--- config.mk ---
export PLATFORM = asap7
export DESIGN_NAME = stopwatch_set_ctrl
export DESIGN_NICKNAME = d
export VERILOG_FILES = /design/src/rtl/stopwatch_set_ctrl.sv
export SDC_FILE = /design/constraint.sdc
export NUM_CORES = 1
export LEC_CHECK = 0
export BUFFER_PORTS_ARGS = -buffer_cell BUFx4_ASAP7_75t_R
export CAP_MARGIN = 20
export CORE_AREA = 1 1 8.4 9.3
export CORNER = BC
export DETAILED_ROUTE_END_ITERATION = 12
export DIE_AREA = 0 0 9.4 10.3
export PLACE_DENSITY = 0.66
export SLEW_MARGIN = 25
export SYNTH_ARGS = -nofsm -noshare
export SYNTH_HDL_FRONTEND = slang
export SYNTH_SLANG_ARGS = --single-unit
--- constraint.sdc ---
# times in ps, capacitances in fF
create_clock -name clk -period 210 [get_ports clk]
set_input_delay 10.5 -clock clk [delete_from_list [all_inputs] [get_ports clk]]
set_output_delay 10.5 -clock clk [all_outputs]
set_load 1 [all_outputs]
--- src/rtl/stopwatch_set_ctrl.sv ---
// Front-panel time-set controller: debounces three buttons and issues per-digit set strobes.
// Optional display blink is built only when STOPWATCH_SET_BLINK_EN is defined.
module stopwatch_set_ctrl #(
    parameter int unsigned DEBOUNCE_CYCLES = 16,
    parameter int unsigned BLINK_CYCLES    = 1024
) (
    input  logic       clk,
    input  logic       rst_n,
    input  logic       btn_mode,
    input  logic       btn_inc,
    input  logic       btn_confirm,
    output logic       run_en,
    output logic       set,
    output logic [5:0] select,
    output logic [3:0] digit_value,
    output logic [2:0] edit_idx,
    output logic       blink
);

    localparam int unsigned DbW = $clog2(DEBOUNCE_CYCLES);

    typedef enum logic [1:0] {StRun, StEdit, StCommit, StCommitExit} state_e;

    // Button vector bit order: 0 = inc, 1 = mode, 2 = confirm.
    logic [2:0]     raw;
    logic [2:0]     sync1_q, sync2_q, level_q, press_q;
    logic [DbW-1:0] cnt_q [3];

    state_e     state_q, state_d;
    logic [2:0] idx_q, idx_d;
    logic [3:0] val_q, val_d;

    assign raw = {btn_confirm, btn_mode, btn_inc};

    always_ff @(posedge clk) begin
        if (!rst_n) begin
            sync1_q <= '0;
            sync2_q <= '0;
            level_q <= '0;
            press_q <= '0;
            for (int i = 0; i < 3; i++) cnt_q[i] <= '0;
        end else begin
            sync1_q <= raw;
            sync2_q <= sync1_q;
            press_q <= '0;
            for (int i = 0; i < 3; i++) begin
                if (sync2_q[i] == level_q[i]) begin
                    cnt_q[i] <= '0;
                end else if (cnt_q[i] == DbW'(DEBOUNCE_CYCLES - 1)) begin
                    cnt_q[i]   <= '0;
                    level_q[i] <= sync2_q[i];
                    press_q[i] <= sync2_q[i];
                end else begin
                    cnt_q[i] <= cnt_q[i] + 1'b1;
                end
            end
        end
    end

    function automatic logic [3:0] digit_max(input logic [2:0] idx);
        case (idx)
            3'd1, 3'd3: digit_max = 4'd5;
            3'd5:       digit_max = 4'd2;
            default:    digit_max = 4'd9;
        endcase
    endfunction

    always_comb begin
        state_d = state_q;
        idx_d   = idx_q;
        val_d   = val_q;
        case (state_q)
            StRun: begin
                if (press_q[1]) begin
                    state_d = StEdit;
                    idx_d   = 3'd5;
                    val_d   = '0;
                end
            end
            StEdit: begin
                if (press_q[2]) begin
                    state_d = StCommitExit;
                end else if (press_q[1]) begin
                    state_d = StCommit;
                end else if (press_q[0]) begin
                    val_d = (val_q >= digit_max(idx_q)) ? 4'd0 : val_q + 4'd1;
                end
            end
            StCommit: begin
                if (idx_q == 3'd0) begin
                    state_d = StRun;
                end else begin
                    state_d = StEdit;
                    idx_d   = idx_q - 3'd1;
                    val_d   = '0;
                end
            end
            StCommitExit: state_d = StRun;
            default:      state_d = StRun;
        endcase
    end

    always_ff @(posedge clk) begin
        if (!rst_n) begin
            state_q <= StRun;
            idx_q   <= '0;
            val_q   <= '0;
        end else begin
            state_q <= state_d;
            idx_q   <= idx_d;
            val_q   <= val_d;
        end
    end

    assign run_en      = (state_q == StRun);
    assign set         = (state_q == StCommit) || (state_q == StCommitExit);
    assign select      = set ? (6'b000001 << idx_q) : 6'b000000;
    assign digit_value = val_q;
    assign edit_idx    = idx_q;

`ifdef STOPWATCH_SET_BLINK_EN
    localparam int unsigned BlW = $clog2(BLINK_CYCLES);

    logic           blink_q, blink_d;
    logic [BlW-1:0] blink_cnt_q, blink_cnt_d;
    logic           inc_in_edit;

    // Only an inc press that actually wins priority restarts the phase.
    assign inc_in_edit = (state_q == StEdit) && press_q[0] && !press_q[1] && !press_q[2];

    always_comb begin
        blink_d     = 1'b0;
        blink_cnt_d = '0;
        if (state_d == StEdit) begin
            if (state_q != StEdit || inc_in_edit) begin
                blink_d = 1'b1;
            end else if (blink_cnt_q == BlW'(BLINK_CYCLES - 1)) begin
                blink_d = ~blink_q;
            end else begin
                blink_d     = blink_q;
                blink_cnt_d = blink_cnt_q + 1'b1;
            end
        end
    end

    always_ff @(posedge clk) begin
        if (!rst_n) begin
            blink_q     <= 1'b0;
            blink_cnt_q <= '0;
        end else begin
            blink_q     <= blink_d;
            blink_cnt_q <= blink_cnt_d;
        end
    end

    assign blink = blink_q;
`else
    assign blink = 1'b0;
`endif

endmodule

# Word-level counts from Yosys, hierarchy flattened
# Memory sizes are Yosys's and may differ from the RTL's.
# Index checks and enable logic that the tools add are counted.
[word_totals]
register_bits = 21
latch_bits = 0
ram_bits = 12
rom_bits = 0
inputBits = 5
elab_cells = 132
memories = 1
[memory_table]
columns = ["name", "depth", "word_bits", "rd", "rd_ports_with_merged_regs", "write_ports", "line", "rtl"]
rows = [
  ["cnt_q", 3, 4, 3, 0, 3, "27", "logic [DbW-1:0] cnt_q [3];"],
]
[op_classes]
addsub = 5
multipliers = 0
n_div = 0
order_cmp = 1
eq_ne = 18
shift = 1
muxes = 64
bitwise = 16
reduce_logical = 15
[op_table]
columns = ["operator", "count"]
rows = [
  ["$mux 4", 19],
  ["$mux 1", 35],
  ["$add 4x1->4 const B", 4],
  ["$eq 4x4->1 const B", 3],
  ["$pmux 4 s3", 1],
  ["$or 1x1->1", 9],
  ["$reduce_or 3->1", 3],
  ["$ne 2x2->1 const B", 4],
  ["$pmux 2 s4", 1],
  ["$pmux 4 s2", 1],
  ["$reduce_and 2->1", 4],
  ["$not 1->1", 7],
  ["$mux 2", 3],
  ["$mux 3", 2],
  ["$mux 6", 1],
  ["$pmux 3 s2", 1],
  ["$reduce_and 6->1", 1],
  ["$shl 1x3->6 const A", 1],
  ["$eq 2x2->1 const B", 2],
  ["$ge 4x4->1", 1],
  ["$eq 1x1->1", 3],
  ["$eq 3x1->1 const B", 1],
  ["$eq 3x2->1 const B", 1],
  ["$eq 3x3->1 const B", 1],
  ["11 further kinds", 11],
]

# Depth between registers and ports, before layout
# Gate-level depths: netlist of run 1.
[depth]
word_depth = 13
depth_mapped = 7
ltp_nobuf = 6

# Least setup slack after synthesis of run 1
# OpenSTA, ideal clock, no wires.
[synth_timing]
kind = "flip-flop to flip-flop"
from = "register idx_q[0] (netlist: edit_idx[0])"
to = "register val_q[3] (netlist: digit_value[3])"
setup_ps = 15.1
t_arrival_ps = 155.2
t_required_ps = 194.9
setup_slack_ps = 39.7
path_stages_with_launch = 8
path_buffers = 1
path_cell_list = "DFFHQNx1 BUFx6f NAND2x1 OR3x2 AND2x4 AOI21x1 AO32x1 AO22x2"
[synth_between]
elab_chain_cells = 13
word_cells_on_any_way = 18
cone_classes = "1 x order compare; 4 x eq/ne; 10 x mux; 3 x reduce/logical"
[synth_rtl]
columns = ["element", "line", "rtl"]
rows = [
  ["start: declaration", "30", "logic [2:0] idx_q, idx_d;"],
  ["start signal: assignment", "110", "idx_q <= idx_d;"],
  ["$eq 3x1->1 / $eq 3x2->1 (equally long branches)", "61", "case (idx)"],
  ["$reduce_or 2->1", "61", ""],
  ["$pmux 4 s2", "61", ""],
  ["$mux 4", "85", "end else if (press_q[0]) begin"],
  ["$mux 4", "83", "end else if (press_q[1]) begin"],
  ["$mux 4", "81", "if (press_q[2]) begin"],
  ["$mux 4", "72", "case (state_q)"],
  ["$ge 4x4->1", "86", "val_d = (val_q >= digit_max(idx_q)) ? 4'd0 : val_q + 4'd1;"],
  ["$mux 4", "86", ""],
  ["$mux 4", "85", ""],
  ["$mux 4", "83", ""],
  ["$mux 4", "81", ""],
  ["$pmux 4 s3", "72", ""],
  ["end signal: assignment", "111", "val_q <= val_d;"],
  ["end: declaration", "31", "logic [3:0] val_q, val_d;"],
]
# Several ways; a longest one is shown, not always the timed one. The select of a mux whose other input is x is not followed.
# A chain may end at the register's enable or synchronous reset.

# Final worst setup path of run 1
[layout_timing]
from = "register idx_q[2] (netlist: edit_idx[2])"
to = "output select[5]"
[layout_between]
elab_chain_cells = 2
[layout_rtl]
columns = ["element", "line", "rtl"]
rows = [
  ["$shl 1x3->6", "117", "assign select = set ? (6'b000001 << idx_q) : 6'b000000;"],
  ["$mux 6", "117", ""],
  ["end: declaration", "14", "output logic [5:0] select,"],
]
# No other way between the ends.

==> results.json, run 1 <==
{
  "fp.dieH_um": 10.30,
  "numCtsBuffers": 5,
  "grt-ovfl-total": 0,
  "critPathLaunch": "edit_idx[2]",
  "critical_path_arrival_ps": 174,
  "antenna_cells": 0,
  "max_freq_mhz": 5412,
  "layoutNonFillerInstCount": 252,
  "nFillCells": 306,
  "multi_input_area_um2": 10.15,
  "drc": 0,
  "min_period_ps": 184.8,
  "tightest_slew_ps": 62.77,
  "layout_common_cells": "33 x DFFHQNx1, 21 x INVx1, 19 x BUFx4",
  "cellPowerDensity_nw_per_um2": 16130,
  "finalHoldViolCount": 0,
  "fp.dieW_um": 9.400,
  "register_area_um2": 9.623,
  "dp_cells": 238,
  "grt_max_degree": 31,
  "ant_nets": 0,
  "synth-async-reset-ratio_pct": 0,
  "post-dp-hpwl_um": 227.9,
  "clock_latency_ps": 37,
  "synth_xor_area_share_pct": 4.382,
  "dpl-instance-area_um2": 24.92,
  "dieArea_um2": 96.82,
  "clock-root-buffer": "BUFx2",
  "io_buffers": 19,
  "wl_per_cell_um": 1.226,
  "max_stage_delay_ps": 60,
  "synth_comb_area_leader": "simple AND/OR/NAND/NOR gates",
  "setup_tns_ps": 0,
  "grt_pass1_vias": 1300,
  "synth_simple_gate_area_share_pct": 26.56,
  "grt_pass1_wl_um": 541,
  "syn_inst": 166,
  "syn_avg_cell_area_um2": 0.1323,
  "cts_tree": "done",
  "hp-class": "in -> reg",
  "drv_slew": 0,
  "outcome": "completed",
  "coreArea_um2": 59.49,
  "timing.hold.ws_ps": 2.724,
  "ir_drop_mv": 2.995,
  "path_class": "reg -> out",
  "drtIter0Drc": 40,
  "start_kind": "flop",
  "cpMaxStageDelayCell": "DFFHQNx1",
  "syn-cell-area_um2": 21.96,
  "syn-num-nets": 171,
  "firstDrtPassIters": 4,
  "fp-row-count": 30,
  "h-tree-depth": 2,
  "rsz0062_at_grt": "no",
  "synth_ff_type": "DFFHQNx1",
  "holdCritStartpoint": "rst_n",
  "ys_seq_elements": 33,
  "synthAdderAreaFrac_pct": 0,
  "nets": 196,
  "viasPerCell": 5.425,
  "p_total_mw": 0.4223,
  "crit_chain": "BUFx3 > OR4x1 > INVx1 > BUFx4",
  "initial_core_util_pct": 36.91,
  "layout.cells.most_common": "DFFHQNx1",
  "final_area_um2": 26.19,
  "critPathRequiredTime_ps": 200,
  "max_slew_margin_pct": 80.38,
  "num_vias": 1367,
  "clock-sinks": 33,
  "cts_max_path_buffers": 2,
  "reg2reg_from": "edit_idx[1]",
  "synth_compound_area_share_pct": 15.27,
  "drt_wl_total_um": 309,
  "area_growth_pct": 19.26,
  "finalSetupViolCount": 0,
  "fin_skew_ps": 3.402,
  "clk_pin_slew_worst_paths_ps": 23,
  "p_leak_nw": 17.21,
  "fin_crit_sh_pct": 87.99,
  "yosys_warnings": 1,
  "synthDistinctLibCells": 30,
  "grtUsageTotal_pct": 4.252,
  "gp_congestion": 0.5264,
  "seq_area_frac_synth_pct": 43.82,
  "io_pins": 21,
  "post-cts-setup-buffers": 0,
  "crit_fanout": 5,
  "end_kind": "output port",
  "drv_cap": 0,
  "drive_gt1_share_pct": 43.75
}
routing by layer:
layer | global-route usage (%) | vias up | wire length (µm)
M1 | - | 600 | -
M2 | 9.032 | 701 | 131
M3 | 8.410 | 52 | 150
M4 | 1.956 | 14 | 21
M5 | 1.330 | 0 | 6
M6 | 0 | 0 | 0
M7 | 0 | - | 0
metrics by stage:
step / worst slack (ps) / util (%)
3_5_place_dp: 23.93 / 41.89
4_1_cts: 23.54 / 43.90
3_3_place_gp: 25.48 / 41.89
6_report: 25.22 / 44.02
2_1_floorplan: 39.67 / -
5_1_grt: 18.68 / 44.02
path summary, 6_finish.rpt:
kind	to	slack [ps]	depth (start not counted)
setup / recovery	select[5]	25	4
hold / removal	cnt_q[1][1]	3	2
setup reg to reg	digit_value[3]	25	6
hold reg to reg	press_q[2]	40	1
final cells by class:
cell class,count,share of cell area [%]
repair buffers,26,9.410
well taps,60,6.682
inverters,25,5.067
clock buffers,8,3.174
flip-flops and latches,33,36.75
tie cells,1,0.1670
multi-input cells,99,38.75
cell families after synthesis:
family                 Yosys count
AND/OR/NAND/NOR                 64
flip-flops                      33
buffers and inverters           33
AO/OA/AOI/OAI                   29
XOR/XNOR                         6
other                            1
flip-flops by register name (all words and copies together) (netlist names):
name and cells:
sync1_q 3, digit_value 4, level_q 3, state_q 2, sync2_q 3, edit_idx 3
press_q 3, cnt_q 12
worst max-delay path, delay by kind of cell, from the launching register on:
family                 cells  cell delay (ps)
flip-flops                 1               60
AND/OR/NAND/NOR            1               27
buffers and inverters      3               50
cell usage after synthesis (all sizes together), types with 2 or more instances:
cell type,number,share of area (%)
AND2,16,6.6
AND3,17,6.8
AND4,7,3.3
AO21,4,1.6
AO22,4,2.7
AO32,3,1.6
BUF,8,3.7
DFFHQN,33,44
INV,25,6.0
NAND2,8,3.2
NOR2,2,0.80
OA21,6,2.8
OA211,5,2.7
OAI21,4,2.1
OR2,6,2.4
OR3,6,2.5
OR4,2,0.93
XOR2,6,4.4
repair_timing:
item	in CTS	in global routing
hold endpoints to repair	3	1
resized for setup	0	0
setup endpoints to repair	0	0
hold buffers	5	1
power breakdown:
| part | internal, mW | total, mW | leakage (nW) | switching, mW |
|---|---|---|---|---|
| sequential | 0.237 | 0.239 | 5.42 | 0.00181 |
| combinational | 0.00972 | 0.0165 | 11.2 | 0.00676 |
| clock | 0.0868 | 0.167 | 0.620 | 0.0800 |
| total | 0.334 | 0.422 | 17.2 | 0.0886 |
Power figures use the tool's default switching activity.
==> inputs of run 2 (changes only) <==
CTS_BUF_LIST = BUFx2_ASAP7_75t_R   (was not set)
REMOVE_ABC_BUFFERS = 1   (was not set)
clock period = 220 ps   (was 210 ps; I/O delays follow)
==> run 2 against run 1 <==
Cell count did not move; setup slack improved by 6.0 ps; via count rose by 3.4%; critical path depth rose by 2; count of clock-buffer cells in the layout did not move; clock power fell by 28%; critical path type is now reg -> reg; critical endpoint is now digit_value[2]; largest power group unchanged.
==> results.json, run 2 (synthesized netlist as in run 1, its figures left out) <==
{
  "outcome": "completed",
  "dpl-instance-area_um2": 24.92,
  "critPathRequiredTime_ps": 250,
  "cts_max_path_buffers": 2,
  "layoutNonFillerInstCount": 252,
  "tightest_slew_ps": 75.95,
  "finish.utilization_pct": 43.60,
  "setup_tns_ps": 0,
  "crit_fanout": 8,
  "h-tree-depth": 2,
  "grt_max_degree": 31,
  "area_growth_pct": 18.13,
  "register_area_um2": 9.623,
  "regMostFlops": "cnt_q",
  "dpl_worst_slack_ps": 29.70,
  "m3_length_um": 146,
  "ff2ff_path_depth": 6,
  "critPathLaunch": "edit_idx[2]",
  "grtUsageTotal_pct": 4.214,
  "io_buffers": 19,
  "finalHoldViolCount": 0,
  "num_vias": 1413,
  "path_class": "reg -> reg",
  "initial_core_util_pct": 36.91,
  "grt-ovfl-total": 0,
  "final_area_um2": 25.94,
  "largest_reg_flops": 12,
  "holdCritStartpoint": "rst_n",
  "fin_crit_sh_pct": 85.82,
  "nets": 196,
  "start_kind": "flop",
  "holdBufCountCts": 6,
  "drc": 0,
  "layout_common_cells": "33 x DFFHQNx1, 21 x INVx1, 19 x BUFx4",
  "cts_tree": "done",
  "cellPowerDensity_nw_per_um2": 14070,
  "ir_drop_mv": 2.616,
  "viasPerCell": 5.607,
  "dieArea_um2": 96.82,
  "cp-endpoint": "digit_value[2]",
  "max_slew_margin_pct": 76.27,
  "clock-sinks": 33,
  "gp_congestion": 0.4999,
  "drive_gt1_share_pct": 43.75,
  "drtIter0Drc": 31,
  "post-cts-setup-buffers": 0,
  "clk_pin_slew_worst_paths_ps": 21,
  "finalSetupViolCount": 0,
  "clock-root-buffer": "BUFx2",
  "rsz0062_at_grt": "no",
  "critical_path_arrival_ps": 219,
  "fp-row-count": 30,
  "r2r_setup_slack_ps": 31,
  "hp-class": "in -> reg",
  "post-dp-hpwl_um": 224,
  "firstDrtPassIters": 3,
  "clock_latency_ps": 37,
  "max_freq_mhz": 5297,
  "fin_skew_ps": 2.380,
  "end_kind": "flop",
  "wl_per_cell_um": 1.234,
  "ant_nets": 0,
  "multi_input_area_um2": 10.15,
  "ctsResizeCount": 0,
  "setup_slack_ps": 31.20,
  "layout.cells.most_common": "DFFHQNx1",
  "grt_pass1_vias": 1299,
  "p_leak_nw": 16.94,
  "grt_pass1_wl_um": 527,
  "p_total_mw": 0.3648,
  "numCtsBuffers": 5,
  "wl_m2_um": 130,
  "dp_cells": 238,
  "drv_slew": 0,
  "drt_wl_total_um": 311,
  "io_pins": 21,
  "min_period_ps": 188.8,
  "r2r_end": "digit_value[2]",
  "reg2reg_from": "edit_idx[2]",
  "coreArea_um2": 59.49,
  "fp.dieW_um": 9.400,
  "timing.hold.ws_ps": 3.007,
  "drv_cap": 0,
  "nFillCells": 324,
  "m4WireLength_um": 27,
  "fp.dieH_um": 10.30,
  "antenna_cells": 0
}
-- run 2: changes by cell type in the layout (fill, tap and decap cells not counted) --
| cell | delta |
|---|---|
| BUFx4f | -2 |
| BUFx2 | +3 |
| BUFx12 | -1 |
-- run 2: routing by layer --
layer | part of all wire, % | GRT usage, %
M5 | 1.9 | 1.588
M4 | 8.7 | 2.679
M3 | 47 | 7.809
M7 | 0 | 0
M2 | 42 | 8.679
M6 | 0 | 0
-- run 2: worst max-delay path, stage by stage, from the launching register on --
cell      delay (ps)
DFFHQNx1          68
INVx8             13
AND4x1            22
AO221x1           15
AO22x2            21
AND3x2            24
AO22x2            17
-- run 2: final cells by class --
type / instances / area share, %
multi-input cells: 99 / 39.12
inverters: 25 / 5.115
repair buffers: 26 / 9.500
tie cells: 1 / 0.1686
flip-flops and latches: 33 / 37.10
clock buffers: 8 / 2.248
well taps: 60 / 6.745
-- run 2: worst min-delay path by stage --
stage               slack [ps]     endpoint  cells past startpoint
floorplan                   10  cnt_q[0][1]                      1
global placement            31   sync1_q[0]                      2
detailed placement          31   sync1_q[0]                      2
CTS                          3  cnt_q[1][1]                      2
global route                 2  cnt_q[1][1]                      2
finish                       3  cnt_q[1][1]                      2
-- run 2: report_power, final --
part           total (mW)  internal [mW]  switching (mW)
clock network       0.121         0.0479          0.0729
logic              0.0157        0.00928         0.00642
registers           0.228          0.227         0.00175
total               0.365          0.284          0.0810
==> inputs of run 3 (changes only) <==
clock period = 200 ps   (was 220 ps; I/O delays follow)
==> run 3 against run 2 <==
Clock power about the same; clock skew increased by 0.55 ps; non-clock buffer count increased by 3; critical path depth decreased by 2; count of clock-buffer cells in the layout decreased by 2; worst hold slack improved by 0.39 ps; global-route usage decreased by 0.066 points; highest routed layer unchanged; core utilization increased by 0.29 points; cell count increased by 0.79%; die area unchanged; largest power group unchanged.
==> results.json, run 3 (synthesized netlist as in run 1, its figures left out) <==
{
  "grt_max_degree": 31,
  "dpl-instance-area_um2": 25.18,
  "num_vias": 1401,
  "io_pins": 21,
  "fp.dieH_um": 10.30,
  "fp-row-count": 30,
  "grt_pass1_wl_um": 526,
  "max_slew_margin_pct": 83.21,
  "grtUsageTotal_pct": 4.149,
  "drv_cap": 0,
  "outcome": "completed",
  "cts_max_path_buffers": 2,
  "clk_pin_slew_worst_paths_ps": 22,
  "initial_core_util_pct": 36.91,
  "clock-root-buffer": "BUFx2",
  "area_growth_pct": 18.93,
  "dieArea_um2": 96.82,
  "largest_reg_flops": 12,
  "viasPerCell": 5.516,
  "grt_pass1_vias": 1325,
  "h-tree-depth": 2,
  "grt-ovfl-total": 0,
  "max_freq_mhz": 5505,
  "firstDrtPassIters": 3,
  "layout.cells.most_common": "DFFHQNx1",
  "drt_wl_total_um": 303,
  "end_kind": "output port",
  "drv_slew": 0,
  "nets": 199,
  "fp.dieW_um": 9.400,
  "post-dp-hpwl_um": 219.1,
  "ctsResizeCount": 0,
  "cellPowerDensity_nw_per_um2": 14910,
  "antenna_cells": 0,
  "finish.utilization_pct": 43.90,
  "cts_tree": "done",
  "finalSetupViolCount": 0,
  "p_leak_nw": 17.36,
  "tightest_slew_ps": 53.74,
  "path_class": "reg -> out",
  "regMostFlops": "cnt_q",
  "numCtsBuffers": 5,
  "setup_tns_ps": 0,
  "clock-sinks": 33,
  "critPathRequiredTime_ps": 190,
  "drtIter0Drc": 46,
  "coreArea_um2": 59.49,
  "fin_crit_sh_pct": 90.82,
  "finalHoldViolCount": 0,
  "crit_fanout": 5,
  "drc": 0,
  "post-cts-setup-buffers": 0,
  "gp_congestion": 0.4971,
  "ir_drop_mv": 2.432,
  "clock_latency_ps": 37,
  "final_area_um2": 26.11,
  "layout_common_cells": "33 x DFFHQNx1, 21 x INVx1, 19 x BUFx4",
  "start_kind": "flop",
  "min_period_ps": 181.6,
  "rsz0062_at_grt": "no",
  "critical_path_arrival_ps": 172,
  "ant_nets": 0,
  "drive_gt1_share_pct": 44.33,
  "io_buffers": 19,
  "fin_skew_ps": 2.930,
  "wl_per_cell_um": 1.193,
  "hp-class": "in -> reg"
}
run 3: cell types whose count changed in the layout (fill, tap and decap cells not counted):
cell / change
BUFx2: -2
INVx2: +1
BUFx3: +3
run 3: metrics by stage:
step / setup WS, ps / power (mW) / hold slack [ps] / std cells
2_1_floorplan: 16.52 / 0.2697 / 9.462 / 158
3_3_place_gp: 19.63 / 0.2760 / 29.54 / 241
3_5_place_dp: 18.34 / 0.2760 / 29.66 / 241
4_1_cts: 17.66 / 0.3930 / 2.766 / 254
5_1_grt: 12.50 / 0.4005 / 3.105 / 254
6_report: 18.36 / 0.3894 / 3.400 / 254
run 3: metal layers:
metal / part of all wire, % / global-route usage (%) / vias to the layer above / routed length (µm)
M4: 7.9 / 2.423 / 9 / 24
M3: 46 / 7.493 / 45 / 138
M1: - / - / 605 / -
M5: 2.0 / 1.416 / 0 / 6
M6: 0 / 0 / 0 / 0
M7: 0 / 0 / - / 0
M2: 44 / 9.105 / 742 / 133
run 3: area by class of cell:
class                      instances  area (µm²)
tie                                1     0.04374
sequential                        33       9.623
multi-input combinational         99       10.15
clock buffer                       6      0.4374
fill                             289       33.37
inverter                          25       1.327
clock inverter                     1     0.05832
timing repair buffer              29       2.726
tap                               60       1.750
run 3: where the power goes:
group | internal [mW] | total (mW) | switching [mW]
clock | 0.0418 | 0.121 | 0.0791
combinational | 0.0102 | 0.0173 | 0.00712
sequential | 0.249 | 0.251 | 0.00189
total | 0.301 | 0.389 | 0.0882
run 3: worst paths after layout:
check                                 start             end  slack (ps)  cells past startpoint
worst min-delay path                  rst_n     cnt_q[1][1]           3                      2
worst max register to register  edit_idx[0]  digit_value[3]          20                      6
worst max-delay path            edit_idx[2]       select[5]          18                      4
worst min register to register   level_q[1]      press_q[1]          40                      1
run 3: what timing repair did:
action	CTS	global route
hold buffers	6	0
endpoints found under the setup margin	0	0
endpoints found under the hold margin	3	0
run 3: critical path, stage by stage (launching register included):
cell and delay [ps]:
DFFHQNx1 59, BUFx3 26, OR4x1 26, INVx1 6, BUFx4 17
